<file path="config.mk">
export PLATFORM = asap7
export DESIGN_NAME = bin_to_bcd_seq
export DESIGN_NICKNAME = d
export VERILOG_FILES = /design/src/rtl/bcd_pkg.sv /design/src/rtl/bcd_digit_adj.sv /design/src/rtl/bin_to_bcd_seq.sv
export SDC_FILE = /design/constraint.sdc
export NUM_CORES = 1
export LEC_CHECK = 0
export CORE_UTILIZATION = 45
export CORNER = BC
export CTS_BUF_LIST = BUFx16f_ASAP7_75t_R
export CTS_CLUSTER_SIZE = 12
export DETAILED_ROUTE_END_ITERATION = 7
export DONT_BUFFER_PORTS = 1
export GPL_TIMING_DRIVEN = 0
export SLEW_MARGIN = 20
export SYNTH_ARGS = -nofsm -noshare
export SYNTH_HDL_FRONTEND = slang
export SYNTH_SLANG_ARGS = --single-unit
</file>
<file path="constraint.sdc">
# times in ps, capacitances in fF
create_clock -name clk -period 180 [get_ports clk]
set_input_delay 9 -clock clk [delete_from_list [all_inputs] [get_ports clk]]
set_output_delay 9 -clock clk [all_outputs]
set_load 5 [all_outputs]
</file>
<file path="src/rtl/bcd_pkg.sv">
// Shared BCD constants, FSM state type and digit-count helper for the
// binary-to-BCD converter and the downstream BCD adder.
package bcd_pkg;

  localparam int unsigned BCD_DIGIT_W = 4;
  localparam int unsigned ADJ_THRESH  = 5;
  localparam int unsigned ADJ_ADD     = 3;

  typedef enum logic [1:0] {
    IDLE,
    SHIFT,
    FINISH
  } state_e;

  // Decimal digits needed to print 2^w-1, i.e. ceil(w*log10(2)) (at least 1).
  function automatic int unsigned min_digits(input int unsigned w);
    logic [63:0] v;
    int unsigned n;
    v = (64'd1 << w) - 64'd1;
    n = 0;
    for (int unsigned i = 0; i < 20; i++) begin
      if (v != 64'd0) begin
        n++;
        v = v / 64'd10;
      end
    end
    return (n == 0) ? 1 : n;
  endfunction

endpackage

</file>
<file path="src/rtl/bcd_digit_adj.sv">
// Double-dabble digit correction: adds 3 to a BCD digit that is 5 or more.
module bcd_digit_adj
  import bcd_pkg::*;
(
  input  logic [BCD_DIGIT_W-1:0] d_in,
  output logic [BCD_DIGIT_W-1:0] d_out
);

  always_comb begin
    d_out = d_in;
    if (d_in >= BCD_DIGIT_W'(ADJ_THRESH)) begin
      d_out = d_in + BCD_DIGIT_W'(ADJ_ADD);
    end
  end

endmodule

</file>
<file path="src/rtl/bin_to_bcd_seq.sv">
// Sequential binary-to-BCD converter (shift-and-add-3), one input bit per
// clock, with a start/busy/done handshake.
module bin_to_bcd_seq
  import bcd_pkg::*;
#(
  parameter int unsigned BIN_W  = 8,
  parameter int unsigned DIGITS = 3
) (
  input  logic                          clk,
  input  logic                          rst,
  input  logic                          start,
  input  logic [BIN_W-1:0]              bin_in,
  output logic                          busy,
  output logic                          done,
  output logic [BCD_DIGIT_W*DIGITS-1:0] bcd_out
);

  localparam int unsigned SCR_W = BCD_DIGIT_W * DIGITS;
  localparam int unsigned CNT_W = (BIN_W > 1) ? $clog2(BIN_W + 1) : 1;
  localparam logic [CNT_W-1:0] LAST_CNT = CNT_W'(BIN_W - 1);

  if (BIN_W < 1 || BIN_W > 32) begin : g_bad_bin_w
    $error("bin_to_bcd_seq: BIN_W must be in 1..32");
  end
  if (DIGITS < min_digits(BIN_W)) begin : g_bad_digits
    $error("bin_to_bcd_seq: DIGITS too small for BIN_W");
  end

  state_e             state_q,   state_d;
  logic [BIN_W-1:0]   binreg_q,  binreg_d;
  logic [SCR_W-1:0]   scratch_q, scratch_d;
  logic [CNT_W-1:0]   cnt_q,     cnt_d;
  logic [SCR_W-1:0]   bcd_q,     bcd_d;
  logic               done_q,    done_d;

  logic [SCR_W-1:0]       adj;
  logic [SCR_W+BIN_W-1:0] shifted;

  for (genvar i = 0; i < DIGITS; i++) begin : g_adj
    bcd_digit_adj u_adj (
      .d_in  (scratch_q[i*BCD_DIGIT_W +: BCD_DIGIT_W]),
      .d_out (adj[i*BCD_DIGIT_W +: BCD_DIGIT_W])
    );
  end

  // The scratch MSB shifted out here is always 0 when DIGITS is large enough.
  always_comb begin
    shifted = {adj, binreg_q} << 1;
  end

  always_comb begin
    state_d   = state_q;
    binreg_d  = binreg_q;
    scratch_d = scratch_q;
    cnt_d     = cnt_q;
    bcd_d     = bcd_q;
    done_d    = 1'b0;
    case (state_q)
      IDLE: begin
        if (start) begin
          binreg_d  = bin_in;
          scratch_d = '0;
          cnt_d     = '0;
          state_d   = SHIFT;
        end
      end
      SHIFT: begin
        scratch_d = shifted[SCR_W+BIN_W-1:BIN_W];
        binreg_d  = shifted[BIN_W-1:0];
        cnt_d     = cnt_q + 1'b1;
        if (cnt_q == LAST_CNT) begin
          state_d = FINISH;
        end
      end
      FINISH: begin
        bcd_d   = scratch_q;
        done_d  = 1'b1;
        state_d = IDLE;
      end
      default: state_d = IDLE;
    endcase
  end

  always_ff @(posedge clk) begin
    if (rst) begin
      state_q   <= IDLE;
      binreg_q  <= '0;
      scratch_q <= '0;
      cnt_q     <= '0;
      bcd_q     <= '0;
      done_q    <= 1'b0;
    end else begin
      state_q   <= state_d;
      binreg_q  <= binreg_d;
      scratch_q <= scratch_d;
      cnt_q     <= cnt_d;
      bcd_q     <= bcd_d;
      done_q    <= done_d;
    end
  end

  assign busy    = (state_q != IDLE);
  assign done    = done_q;
  assign bcd_out = bcd_q;

endmodule

</file>
# --- Word-level counts from Yosys, hierarchy flattened ---
# Cells that the tools add are included.
word_totals:
  output_inout_bits: 14
  input_bits: 11
  word_cells: 36
  ff_bits: 39
op_classes:
  eq_ne: 5
  add_sub_neg: 4
  n_lt_le_gt_ge: 3
  mux: 13
  reduce_logical: 5
ops:
  columns: ["operator", "n"]
  rows:
  - ["case mux 12 bit (2 select lines)", 1]
  - ["case mux 8 bit (2 select lines)", 1]
  - ["greater-or-equal comparator 4 x 3 -> 1 bit (second input constant)", 3]
  - ["two-way mux 12 bit", 1]
  - ["two-way mux 4 bit", 3]
  - ["adder 4 x 2 -> 4 bit (second input constant)", 2]
  - ["two-way mux 8 bit", 1]
  - ["case mux 4 bit (2 select lines)", 1]
  - ["adder 4 x 1 -> 4 bit (second input constant)", 1]
  - ["equality test 4 x 3 -> 1 bit (second input constant)", 1]
  - ["two-way mux 2 bit", 2]
  - ["!= test 2 bit (second input constant)", 2]
  - ["case mux 2 bit (2 select lines)", 1]
  - ["AND reduction 2 bit", 2]
  - ["nonzero test 2 bit", 2]
  - ["adder 3 x 2 -> 3 bit (second input constant)", 1]
  - ["two-way mux 3 bit", 1]
  - ["equality test 2 x 1 -> 1 bit (second input constant)", 1]
  - ["equality test 2 bit (second input constant)", 1]
  - ["logical NOT 2 bit", 1]
  - ["two-way mux 1 bit", 1]

# --- Logic depth before layout (Yosys ltp) ---
# Gate-level depths: netlist of the first run.
depth:
  ltp_word: 3
  mapped_depth: 6
  mapped_depth_nobuf: 4

# --- Cells and area by module ---
# From an unflattened synthesis of the first run, not the netlist that was laid out.
hier_totals:
  cells_unflattened: 207
  hier_area_um2: 27.571
by_module_without_submodules:
  columns: ["mod", "instances", "seq_area_each_um2", "cells_each", "area_each_um2"]
  rows:
  - ["bin_to_bcd_seq", 1, 11.372, 168, 23.722]
  - ["bcd_digit_adj", 3, 0.000, 13, 1.283]

# --- Worst setup path after synthesis of the first run ---
# OpenSTA, ideal clock, no wires.
synth_path:
  kind: "reg2reg"
  from: "register state_q[0]"
  to: "register scratch_q[3]"
  path_stages_with_launch: 7
  arrival_time_ps: 131.2
  required_ps: 165.0
  setup_slack_ps: 33.8
  n_path_buf: 2
  synth_period_minus_slack_ps: 146.2
  cell_sequence: "DFFHQNx1 > BUFx6f > INVx4 > AND3x2 > BUFx6f > AND4x1 > AO21x2"
synth_via:
  elab_chain_cells: 3
  elab_cells_between_ends: 6
  classes_between: "eq/ne: 2; mux: 1; reduce/logical: 3"
synth_rtl:
  columns: ["element", "line_no", "source"]
  rows:
  - ["from (decl)", "bin_to_bcd_seq.sv:29", "state_e state_q, state_d;"]
  - ["from (signal assigned)", "bin_to_bcd_seq.sv:93", "state_q <= state_d;"]
  - ["equality test 2 x 1 -> 1 bit / logical NOT 2 bit (equally long branches)", "bin_to_bcd_seq.sv:58", "case (state_q)"]
  - ["nonzero test 2 bit (no line) / != test 2 bit (equally long branches)", null, null]
  - ["AND reduction 2 bit (no line)", null, null]
  - ["to (signal assigned)", "bin_to_bcd_seq.sv:95", "scratch_q <= scratch_d;"]
  - ["to (decl)", "bin_to_bcd_seq.sv:31", "logic [SCR_W-1:0] scratch_q, scratch_d;"]
# Several ways; a longest one is shown, not always the timed one.
# A chain may end at the register's enable or synchronous reset.

# --- Worst setup path after layout of the first run ---
layout_path:
  from: "register state_q[0]"
  to: "register binreg_q[5]"
layout_via:
  elab_chain_cells: 3
  elab_cells_between_ends: 6
  classes_between: "eq/ne: 2; mux: 1; reduce/logical: 3"
layout_rtl:
  columns: ["element", "line_no", "source"]
  rows:
  - ["equality test 2 x 1 -> 1 bit / logical NOT 2 bit (equally long branches)", "bin_to_bcd_seq.sv:58", null]
  - ["nonzero test 2 bit (no line) / != test 2 bit (equally long branches)", null, null]
  - ["AND reduction 2 bit (no line)", null, null]
  - ["to (signal assigned)", "bin_to_bcd_seq.sv:94", "binreg_q <= binreg_d;"]
  - ["to (decl)", "bin_to_bcd_seq.sv:30", "logic [BIN_W-1:0] binreg_q, binreg_d;"]
# Several ways; a longest one is shown, not always the timed one.

==> results.sh, run 1 <==
export IMPL_via_count=1826
export IMPL_worst_setup_path_start_kind="flop"
export IMPL_hp_class="input port to flop"
export IMPL_syn_nets=211
export IMPL_die_h_um=9.77
export IMPL_max_cap_violations=0
export IMPL_grt_pass1_vias=1772
export IMPL_critPathTopFamily="buffers and inverters"
export IMPL_track_usage_pct=6.39
export IMPL_first_pass_iters=2
export IMPL_p_leak_nw=20.3
export IMPL_grt_util_m2_pct=12.6
export IMPL_cp_required_ps=203
export IMPL_crit_path_top_delay_cell="DFFHQNx1"
export IMPL_hold_viol=0
export IMPL_setup_tns_ps=0
export IMPL_place_congestion=0.529
export IMPL_relSlewSlack_pct=85.5
export IMPL_path_clk_slew_ps=8
export IMPL_area_delta_synth_final_pct=18.1
export IMPL_grt_max_degree=12
export IMPL_cp_arrival_ps=181
export IMPL_drc=0
export IMPL_initial_core_util_pct=46.6
export IMPL_die_width_um=9.77
export IMPL_htreeDepth=2
export IMPL_synth_area_per_cell_sq_um=0.136
export IMPL_ys_seq_area_share_pct=41.8
export IMPL_maxSlewViolCount=0
export IMPL_cp_cell_sequence="BUFx6f > INVx4 > NAND2x2 > BUFx6f > NAND2x1 > BUFx2 > AOI221x1 > BUFx2"
export IMPL_clock_skew_ps=2.14
export IMPL_diodes=0
export IMPL_critPathMaxStageDelay_ps=38
export IMPL_wire_per_inst_um=1.69
export IMPL_synth_warning_count=1
export IMPL_antenna_left=0
export IMPL_worst_pin_slew_ps=46.5
export IMPL_use_m4_pct=2.93
export IMPL_viasPerCell=6.41
export IMPL_setup_violations=0
export IMPL_wirelength_um=482
export IMPL_rows=28
export IMPL_grt_busiest_layer="M3"
export IMPL_die_area_sq_um=95.5
export IMPL_coreArea_sq_um=58.4
export IMPL_grt_pass1_wl_um=799
export IMPL_postSynthCellCount=200
export IMPL_io_pins=25
export IMPL_cts_sinks=39
export IMPL_period_needed_ps=157
export IMPL_root_buffer="BUFx16f"
export IMPL_drive_above_1_share_pct=37.1
export IMPL_status="finished clean"
export IMPL_crit_buf_inv=5
export IMPL_worst_ir_drop_vdd_uv=8650
export IMPL_period_share_pct=87.5
export IMPL_cts_buffers=5
export IMPL_powerDensity_nw_per_um2=25400
export IMPL_final_net_count=239
export IMPL_holdWs_ps=2.86
export IMPL_path_max_fanout=10
export IMPL_dpl_hpwl_um=356
export IMPL_clk_latency_ps=32
export IMPL_finish_utilization_pct=55.0
export IMPL_yosys_cell_types_count=33
export IMPL_end_kind="flop"
export IMPL_cts_resized=0
export IMPL_grt_overflow_total=0
export IMPL_syn_area_sq_um=27.2
export IMPL_cts_tree="done"
export IMPL_portBuffers=0
export IMPL_grt_setup_unrepaired="false"
export IMPL_fmax_mhz=6350
export IMPL_ys_ff_latch=39
export IMPL_crit_type="flop to flop"
export IMPL_clock_path_buffers=2
export IMPL_drtIter0Drc=28
export IMPL_m3_usage_pct=13.7
-- layout by cell type (no fill, tap or decap) --
cell type,netlist,final
AOI221x1,6,6
OR4x1,2,2
OAI22x1,4,4
OA21x2,9,9
NOR2x2,1,1
AO21x2,2,2
AO21x1,10,10
XNOR2x2,2,2
AND3x1,6,6
INVx4,1,1
BUFx2,6,27
AND3x2,1,1
BUFx6f,4,4
OAI21x1,4,4
NAND2x1,19,19
OR3x2,1,1
AO22x1,2,2
OA211x2,17,17
OR3x1,10,10
AND2x4,1,1
BUFx4f,2,2
AND2x2,3,3
INVx1,27,29
INVx2,1,2
AO32x1,8,8
NAND2x2,2,2
BUFx12f,1,1
AND4x1,2,2
NOR2x1,3,3
OR2x2,1,1
INVx8,1,1
BUFx3,2,2
DFFHQNx1,39,39
BUFx16f,0,5
-- power by group --
part / leakage, nW / internal (mW) / switching [mW]
Combinational: 12.2 / 0.0375 / 0.0391
Sequential: 6.39 / 0.339 / 0.00587
Clock: 1.70 / 0.257 / 0.136
Total: 20.3 / 0.633 / 0.181
-- area by class of cell --
cell class                 count  area, sq um
clock inverter                 3        0.146
fill                         316         26.3
clock buffer                   5         1.60
timing repair buffer          21         1.53
tap                           56         1.63
buffer                        15         1.69
inverter                      30         1.47
multi-input combinational    116         12.6
sequential                    39         11.4
-- per-layer routing --
metal | vias to the layer above | wire (um)
M4 | 11 | 35
M2 | 993 | 190
M5 | 0 | 11
M1 | 749 | -
M6 | 0 | 0
M3 | 73 | 244
M7 | - | 0
-- state kept, by name, summed over array words and instances, names as in the netlist --
| name | count |
|---|---|
| cnt_q | 4 |
| done | 1 |
| bcd_out | 12 |
| state_q | 2 |
| binreg_q | 8 |
| scratch_q | 12 |
-- through the flow --
stage	instances	setup WS (ps)	instance area (sq um)	total power, mW
after floorplan	200	33.8	27.2	0.409
after global placement	256	27.5	28.8	0.414
after detailed placement	256	26.6	28.8	0.415
after CTS	284	24.2	32.0	0.815
after global routing	285	17.4	32.1	0.829
final	285	22.5	32.1	0.814
-- kinds of logic after synthesis --
group           after synthesis  synth area share [%]
simple gates                 52                  17.9
buf+inv                      45                  11.6
compound gates               62                  27.4
flops                        39                  41.8
xor+xnor                      2                  1.18
-- worst reg2reg max path: stages (launching register included) --
cell and delay [ps]:
DFFHQNx1 38, BUFx6f 17, INVx4 9, NAND2x2 16
BUFx6f 20, NAND2x1 10, BUFx2 15, AOI221x1 10
BUFx2 15
-- synth_stat cells (all sizes together) --
cell type	count	area, sq um
OR3	11	0.977
AND4	2	0.204
NOR2	4	0.408
AO32	8	0.933
OAI21	4	0.467
BUF	15	1.69
OA21	9	0.919
AOI221	6	1.22
AND2	4	0.408
OAI22	4	0.583
AO22	2	0.262
OR2	1	0.0875
OR4	2	0.204
OA211	17	1.98
AND3	7	0.627
AO21	12	1.08
NAND2	21	1.95
INV	30	1.47
DFFHQN	39	11.4
XNOR2	2	0.321
-- final timing paths --
| path | from | endpoint | slack [ps] | cells past startpoint |
|---|---|---|---|---|
| hold reg to reg | cnt_q[2] | cnt_q[2] | 47 | 2 |
| setup / recovery | state_q[0] | binreg_q[5] | 23 | 8 |
| setup reg to reg | state_q[0] | binreg_q[5] | 23 | 8 |
| hold / removal | bin_in[0] | binreg_q[0] | 3 | 3 |
-- timing repair --
item                                    in CTS  in global routing
hold buffers                                20                  1
hold endpoints to repair                     8                  1
endpoints found under the setup margin       0                  0
setup buffers                                0                  0
(Power assumes the default switching activity.)
==> run 2: changes to the inputs <==
--- a/config.mk
+++ b/config.mk
@@ -5,13 +5,17 @@
 export SDC_FILE = /design/constraint.sdc
 export NUM_CORES = 1
 export LEC_CHECK = 0
-export CORE_UTILIZATION = 45
+export CELL_PAD_IN_SITES_DETAIL_PLACEMENT = 1
+export CELL_PAD_IN_SITES_GLOBAL_PLACEMENT = 2
+export CORE_UTILIZATION = 41
 export CORNER = BC
 export CTS_BUF_LIST = BUFx16f_ASAP7_75t_R
 export CTS_CLUSTER_SIZE = 12
 export DETAILED_ROUTE_END_ITERATION = 7
 export DONT_BUFFER_PORTS = 1
 export GPL_TIMING_DRIVEN = 0
+export PLACE_DENSITY_LB_ADDON = 0.1
+export SKIP_CTS_REPAIR_TIMING = 1
 export SLEW_MARGIN = 20
 export SYNTH_ARGS = -nofsm -noshare
 export SYNTH_HDL_FRONTEND = slang
==> run 2 against run 1 <==
The flow now finishes with violations (hold timing). Maximum frequency down 1.6%. Critical path depth is the same. Hold slack lost 2.9 ps. Sequential share of layout area unchanged. Register-to-register slack worse by 3 ps. First-iteration DRC count is the same. Combinational power hardly changed. Count of clock-buffer cells in the layout did not move. Critical endpoint is now binreg_q[2].
==> results.sh, run 2 (synthesis results as in run 1) <==
export IMPL_max_cap_violations=0
export IMPL_drtIter0Drc=28
export IMPL_wire_per_inst_um=1.78
export IMPL_drive_above_1_share_pct=37.3
export IMPL_place_congestion=0.510
export IMPL_total_power_mw=0.812
export IMPL_via_count=1825
export IMPL_coreArea_sq_um=63.4
export IMPL_path_clk_slew_ps=9
export IMPL_hold_viol=1
export IMPL_hp_class="input port to flop"
export IMPL_final_common_cell="DFFHQNx1"
export IMPL_initial_core_util_pct=42.9
export IMPL_die_area_sq_um=103
export IMPL_r2r_slack_ps=20
export IMPL_relSlewSlack_pct=85.5
export IMPL_die_h_um=10.1
export IMPL_path_max_fanout=10
export IMPL_setup_violations=0
export IMPL_grt_setup_unrepaired="false"
export IMPL_diodes=0
export IMPL_track_usage_pct=6.25
export IMPL_cp_arrival_ps=183
export IMPL_root_buffer="BUFx16f"
export IMPL_mostFrequentLayoutCells="DFFHQNx1 (39), INVx1 (28), BUFx2 (26)"
export IMPL_period_needed_ps=160
export IMPL_rows=29
export IMPL_timing_rr_end="binreg_q[2]"
export IMPL_clock_skew_ps=2.69
export IMPL_cp_cell_sequence="BUFx6f > INVx4 > NAND2x2 > BUFx6f > NAND2x1 > BUFx2 > AOI221x1 > BUFx2"
export IMPL_dp_slack_ps=25.8
export IMPL_critPathTopFamily="buffers and inverters"
export IMPL_grt_overflow_total=0
export IMPL_grt_pass1_wl_um=789
export IMPL_cts_buffers=5
export IMPL_io_pins=25
export IMPL_fmax_mhz=6250
export IMPL_placed_cells_incl_taps=258
export IMPL_worst_setup_path_start_kind="flop"
export IMPL_final_net_count=238
export IMPL_dr_wl_m4_um=36
export IMPL_worst_ir_drop_vdd_uv=6270
export IMPL_clk_latency_ps=32
export IMPL_htreeDepth=2
export IMPL_setup_ws_ps=20.0
export IMPL_powerDensity_nw_per_um2=25300
export IMPL_final_cells=286
export IMPL_violations="hold timing"
export IMPL_dpl_hpwl_um=366
export IMPL_first_pass_iters=2
export IMPL_end_kind="flop"
export IMPL_status="finished with violations"
export IMPL_crit_buf_inv=5
export IMPL_period_share_pct=88.9
export IMPL_wl_m3_um=268
export IMPL_viasPerCell=6.38
export IMPL_die_width_um=10.1
export IMPL_timing_rr_start="state_q[0]"
export IMPL_antenna_left=0
export IMPL_p_leak_nw=20.3
export IMPL_critPathMaxStageDelay_ps=38
export IMPL_cts_sinks=39
export IMPL_area_delta_synth_final_pct=18.1
export IMPL_cp_required_ps=203
export IMPL_crit_path_top_delay_cell="DFFHQNx1"
export IMPL_grt_pass1_vias=1706
export IMPL_maxSlewViolCount=0
export IMPL_grt_max_degree=12
export IMPL_whs_endpoint="binreg_q[1]"
export IMPL_wl_m2_um=191
export IMPL_setup_tns_ps=0
export IMPL_drc=0
export IMPL_crit_type="flop to flop"
export IMPL_holdWs_ps=-0.0705
export IMPL_cts_tree="done"
export IMPL_hp_start="bin_in[1]"
export IMPL_wirelength_um=509
export IMPL_worst_pin_slew_ps=46.5
export IMPL_whs_path_depth=2
export IMPL_clock_path_buffers=2
export IMPL_reg2reg_depth=8
export IMPL_portBuffers=0
-- run 2: worst max path at each step --
stage	from	end	slack, ps	cells past startpoint
after floorplan	state_q[0]	scratch_q[3]	34	6
after global placement	state_q[0]	binreg_q[1]	27	5
after detailed placement	state_q[0]	binreg_q[1]	26	5
after CTS	state_q[0]	scratch_q[10]	26	6
after global routing	state_q[0]	binreg_q[2]	16	6
final	state_q[0]	binreg_q[2]	20	8
-- run 2: layout make-up --
| cell class | count | area (sq um) |
|---|---|---|
| clock inverter | 3 | 0.160 |
| timing repair buffer | 20 | 1.46 |
| buffer | 15 | 1.69 |
| tap | 58 | 1.69 |
| multi-input combinational | 116 | 12.6 |
| inverter | 30 | 1.47 |
| sequential | 39 | 11.4 |
| fill | 420 | 31.3 |
| clock buffer | 5 | 1.60 |
-- run 2: layer usage --
metal  track usage (%)  part of all wire [%]
M7                   0                     0
M6                   0                     0
M5                1.78                   2.4
M4                3.00                   7.1
M3                13.1                    53
M2                12.4                    38
-- run 2: power by group --
part | switching [mW] | internal, mW | total (mW) | leakage (nW)
clock | 0.134 | 0.257 | 0.391 | 1.71
sequential | 0.00589 | 0.339 | 0.344 | 6.39
combinational | 0.0393 | 0.0372 | 0.0765 | 12.2
-- run 2: through the flow --
stage / instance area [sq um] / utilization, %
after global placement: 28.9 / 45.5
final: 32.1 / 50.6
after CTS: 30.6 / 48.3
after floorplan: 27.2 / -
after global routing: 32.1 / 50.6
after detailed placement: 28.9 / 45.5
==> run 3: changes to the inputs <==
--- a/config.mk
+++ b/config.mk
@@ -5,6 +5,7 @@
 export SDC_FILE = /design/constraint.sdc
 export NUM_CORES = 1
 export LEC_CHECK = 0
+export ABC_AREA = 1
 export CELL_PAD_IN_SITES_DETAIL_PLACEMENT = 1
 export CELL_PAD_IN_SITES_GLOBAL_PLACEMENT = 2
 export CORE_UTILIZATION = 41
==> run 3 against run 2 <==
The run now ends clean. Routed wire length is 10% higher. Utilization decreased by 2.0 points. Maximum frequency down 6.0%. Critical path type unchanged. Cell area grew 7.5%. Final cell count is 12% higher. Count of clock-buffer cells in the layout unchanged. Clock power increased by 2%. Sequential share of layout area shrank 2.5 points. Non-clock buffer count shrank 6.
==> results.sh, run 3 <==
export IMPL_status="finished clean"
export IMPL_root_buffer="BUFx16f"
export IMPL_synth_comb_area_leader="compound AO/OA/AOI/OAI gates"
export IMPL_period_needed_ps=170
export IMPL_crit_type="flop to flop"
export IMPL_grt_setup_unrepaired="false"
export IMPL_path_clk_slew_ps=9
export IMPL_antenna_left=0
export IMPL_dpl_hpwl_um=401
export IMPL_synth_top_area_cell="DFFHQNx1"
export IMPL_synth_xor_xnor_area_share_pct=0
export IMPL_via_count=1955
export IMPL_cts_tree="done"
export IMPL_cp_required_ps=203
export IMPL_mostFrequentLayoutCells="DFFHQNx1 (39), INVx1 (36), NAND2x1 (35)"
export IMPL_viasPerCell=6.13
export IMPL_setup_tns_ps=0
export IMPL_rows=31
export IMPL_timing_rr_end="binreg_q[6]"
export IMPL_syn_nets=244
export IMPL_grt_pass1_wl_um=922
export IMPL_worst_ir_drop_vdd_uv=5850
export IMPL_period_share_pct=94.6
export IMPL_synth_simple_gate_area_share_pct=23.1
export IMPL_reg2reg_depth=6
export IMPL_portBuffers=0
export IMPL_first_pass_iters=2
export IMPL_p_leak_nw=20.2
export IMPL_total_power_mw=0.827
export IMPL_drive_above_1_share_pct=24.9
export IMPL_ys_ff_latch=39
export IMPL_wirelength_um=560
export IMPL_ys_seq_area_share_pct=38.2
export IMPL_whs_path_depth=3
export IMPL_clock_skew_ps=1.93
export IMPL_die_width_um=10.5
export IMPL_placed_cells_incl_taps=295
export IMPL_r2r_slack_ps=10
export IMPL_hold_viol=0
export IMPL_maxSlewViolCount=0
export IMPL_place_congestion=0.530
export IMPL_grt_pass1_vias=1973
export IMPL_synth_warning_count=1
export IMPL_synth_common_cells="DFFHQNx1 (39), INVx1 (35), NAND2x1 (35), AOI21x1 (24), NOR2x1 (23)"
export IMPL_hp_class="input port to flop"
export IMPL_powerDensity_nw_per_um2=24000
export IMPL_fmax_mhz=5870
export IMPL_wl_m3_um=272
export IMPL_postSynthCellCount=233
export IMPL_synth_top_area_share_pct=38.2
export IMPL_wire_per_inst_um=1.76
export IMPL_whs_endpoint="binreg_q[1]"
export IMPL_cp_arrival_ps=193
export IMPL_syn_area_sq_um=29.8
export IMPL_path_max_fanout=10
export IMPL_max_cap_violations=0
export IMPL_finish_utilization_pct=48.6
export IMPL_grt_overflow_total=0
export IMPL_synth_compound_area_share_pct=28.7
export IMPL_end_kind="flop"
export IMPL_die_h_um=10.5
export IMPL_worst_setup_path_start_kind="flop"
export IMPL_synth_area_per_cell_sq_um=0.128
export IMPL_area_delta_synth_final_pct=15.9
export IMPL_cts_buffers=5
export IMPL_track_usage_pct=6.59
export IMPL_clk_latency_ps=32
export IMPL_htreeDepth=2
export IMPL_finalInstanceArea_sq_um=34.5
export IMPL_die_area_sq_um=111
export IMPL_io_pins=25
export IMPL_hp_start="rst"
export IMPL_grt_max_degree=12
export IMPL_dpl_cell_area_sq_um=31.6
export IMPL_timing_rr_start="state_q[0]"
export IMPL_synth_ff_type="DFFHQNx1"
export IMPL_relSlewSlack_pct=80.5
export IMPL_synth_adder_area_share_pct=0
export IMPL_wl_m2_um=243
export IMPL_diodes=0
export IMPL_final_net_count=267
export IMPL_coreArea_sq_um=71.0
export IMPL_final_cells=319
export IMPL_dr_wl_m4_um=27
export IMPL_initial_core_util_pct=41.9
export IMPL_synth_most_common_cell="DFFHQNx1"
export IMPL_worst_pin_slew_ps=62.4
export IMPL_drc=0
export IMPL_async_flop_share_pct=0
export IMPL_clock_path_buffers=2
export IMPL_synth_top_cells_by_area="DFFHQNx1 (38%), NAND2x1 (10%), AOI21x1 (9.4%), NOR2x1 (6.8%), INVx1 (5.1%)"
export IMPL_yosys_cell_types_count=22
export IMPL_final_common_cell="DFFHQNx1"
export IMPL_cts_sinks=39
export IMPL_drtIter0Drc=36
export IMPL_setup_violations=0
## run 3: power breakdown
part           total (mW)  leakage [nW]  switching [mW]  internal, mW
combinational      0.0812          12.1          0.0484        0.0327
sequential          0.348          6.39         0.00752         0.340
clock               0.398          1.71           0.140         0.257
## run 3: cells by family after synthesis
group,Yosys count
DFF,39
and+or+nand+nor,72
AOI/OAI and AO/OA,72
buffers and inverters,50
## run 3: per-layer routing
layer	GRT usage [%]	part of all wire, %	up-vias
M2	14.7	43	1081
M5	2.49	3.2	0
M1	-	-	797
M6	0	0	0
M4	2.24	4.8	19
M3	12.7	49	58
M7	0	0	-
## run 3: worst max path at each step
stage / start / end / slack, ps
floorplan: state_q[0] / binreg_q[1] / 30
global placement: state_q[0] / binreg_q[5] / 18
detailed placement: state_q[0] / binreg_q[5] / 19
CTS: state_q[1] / scratch_q[4] / 16
global route: state_q[0] / binreg_q[6] / 3
finish: state_q[0] / binreg_q[6] / 10
## run 3: critical path: stages, from the launching register on
cell and delay (ps):
DFFHQNx1 51, NOR2x2 32, INVx5 16, BUFx6f 20, AOI211x1 17, NOR2x1 9
BUFx2 14
## run 3: final cells by class
cell class | instances | area [sq um]
repair buffers | 16 | 1.17
clock buffers | 5 | 1.60
flip-flops and latches | 39 | 11.4
multi-input cells | 144 | 15.4
clock inverters | 3 | 0.160
well taps | 62 | 1.81
plain buffers | 13 | 1.27
inverters | 37 | 1.71
fillers | 466 | 36.5
## run 3: through the flow
step                worst slack [ps]  hold slack, ps
floorplan                       29.9            14.9
detailed placement              18.5            15.8
global route                    2.70            2.99
finish                          9.69            2.11
CTS                             16.5           -18.3
global placement                18.1            15.3
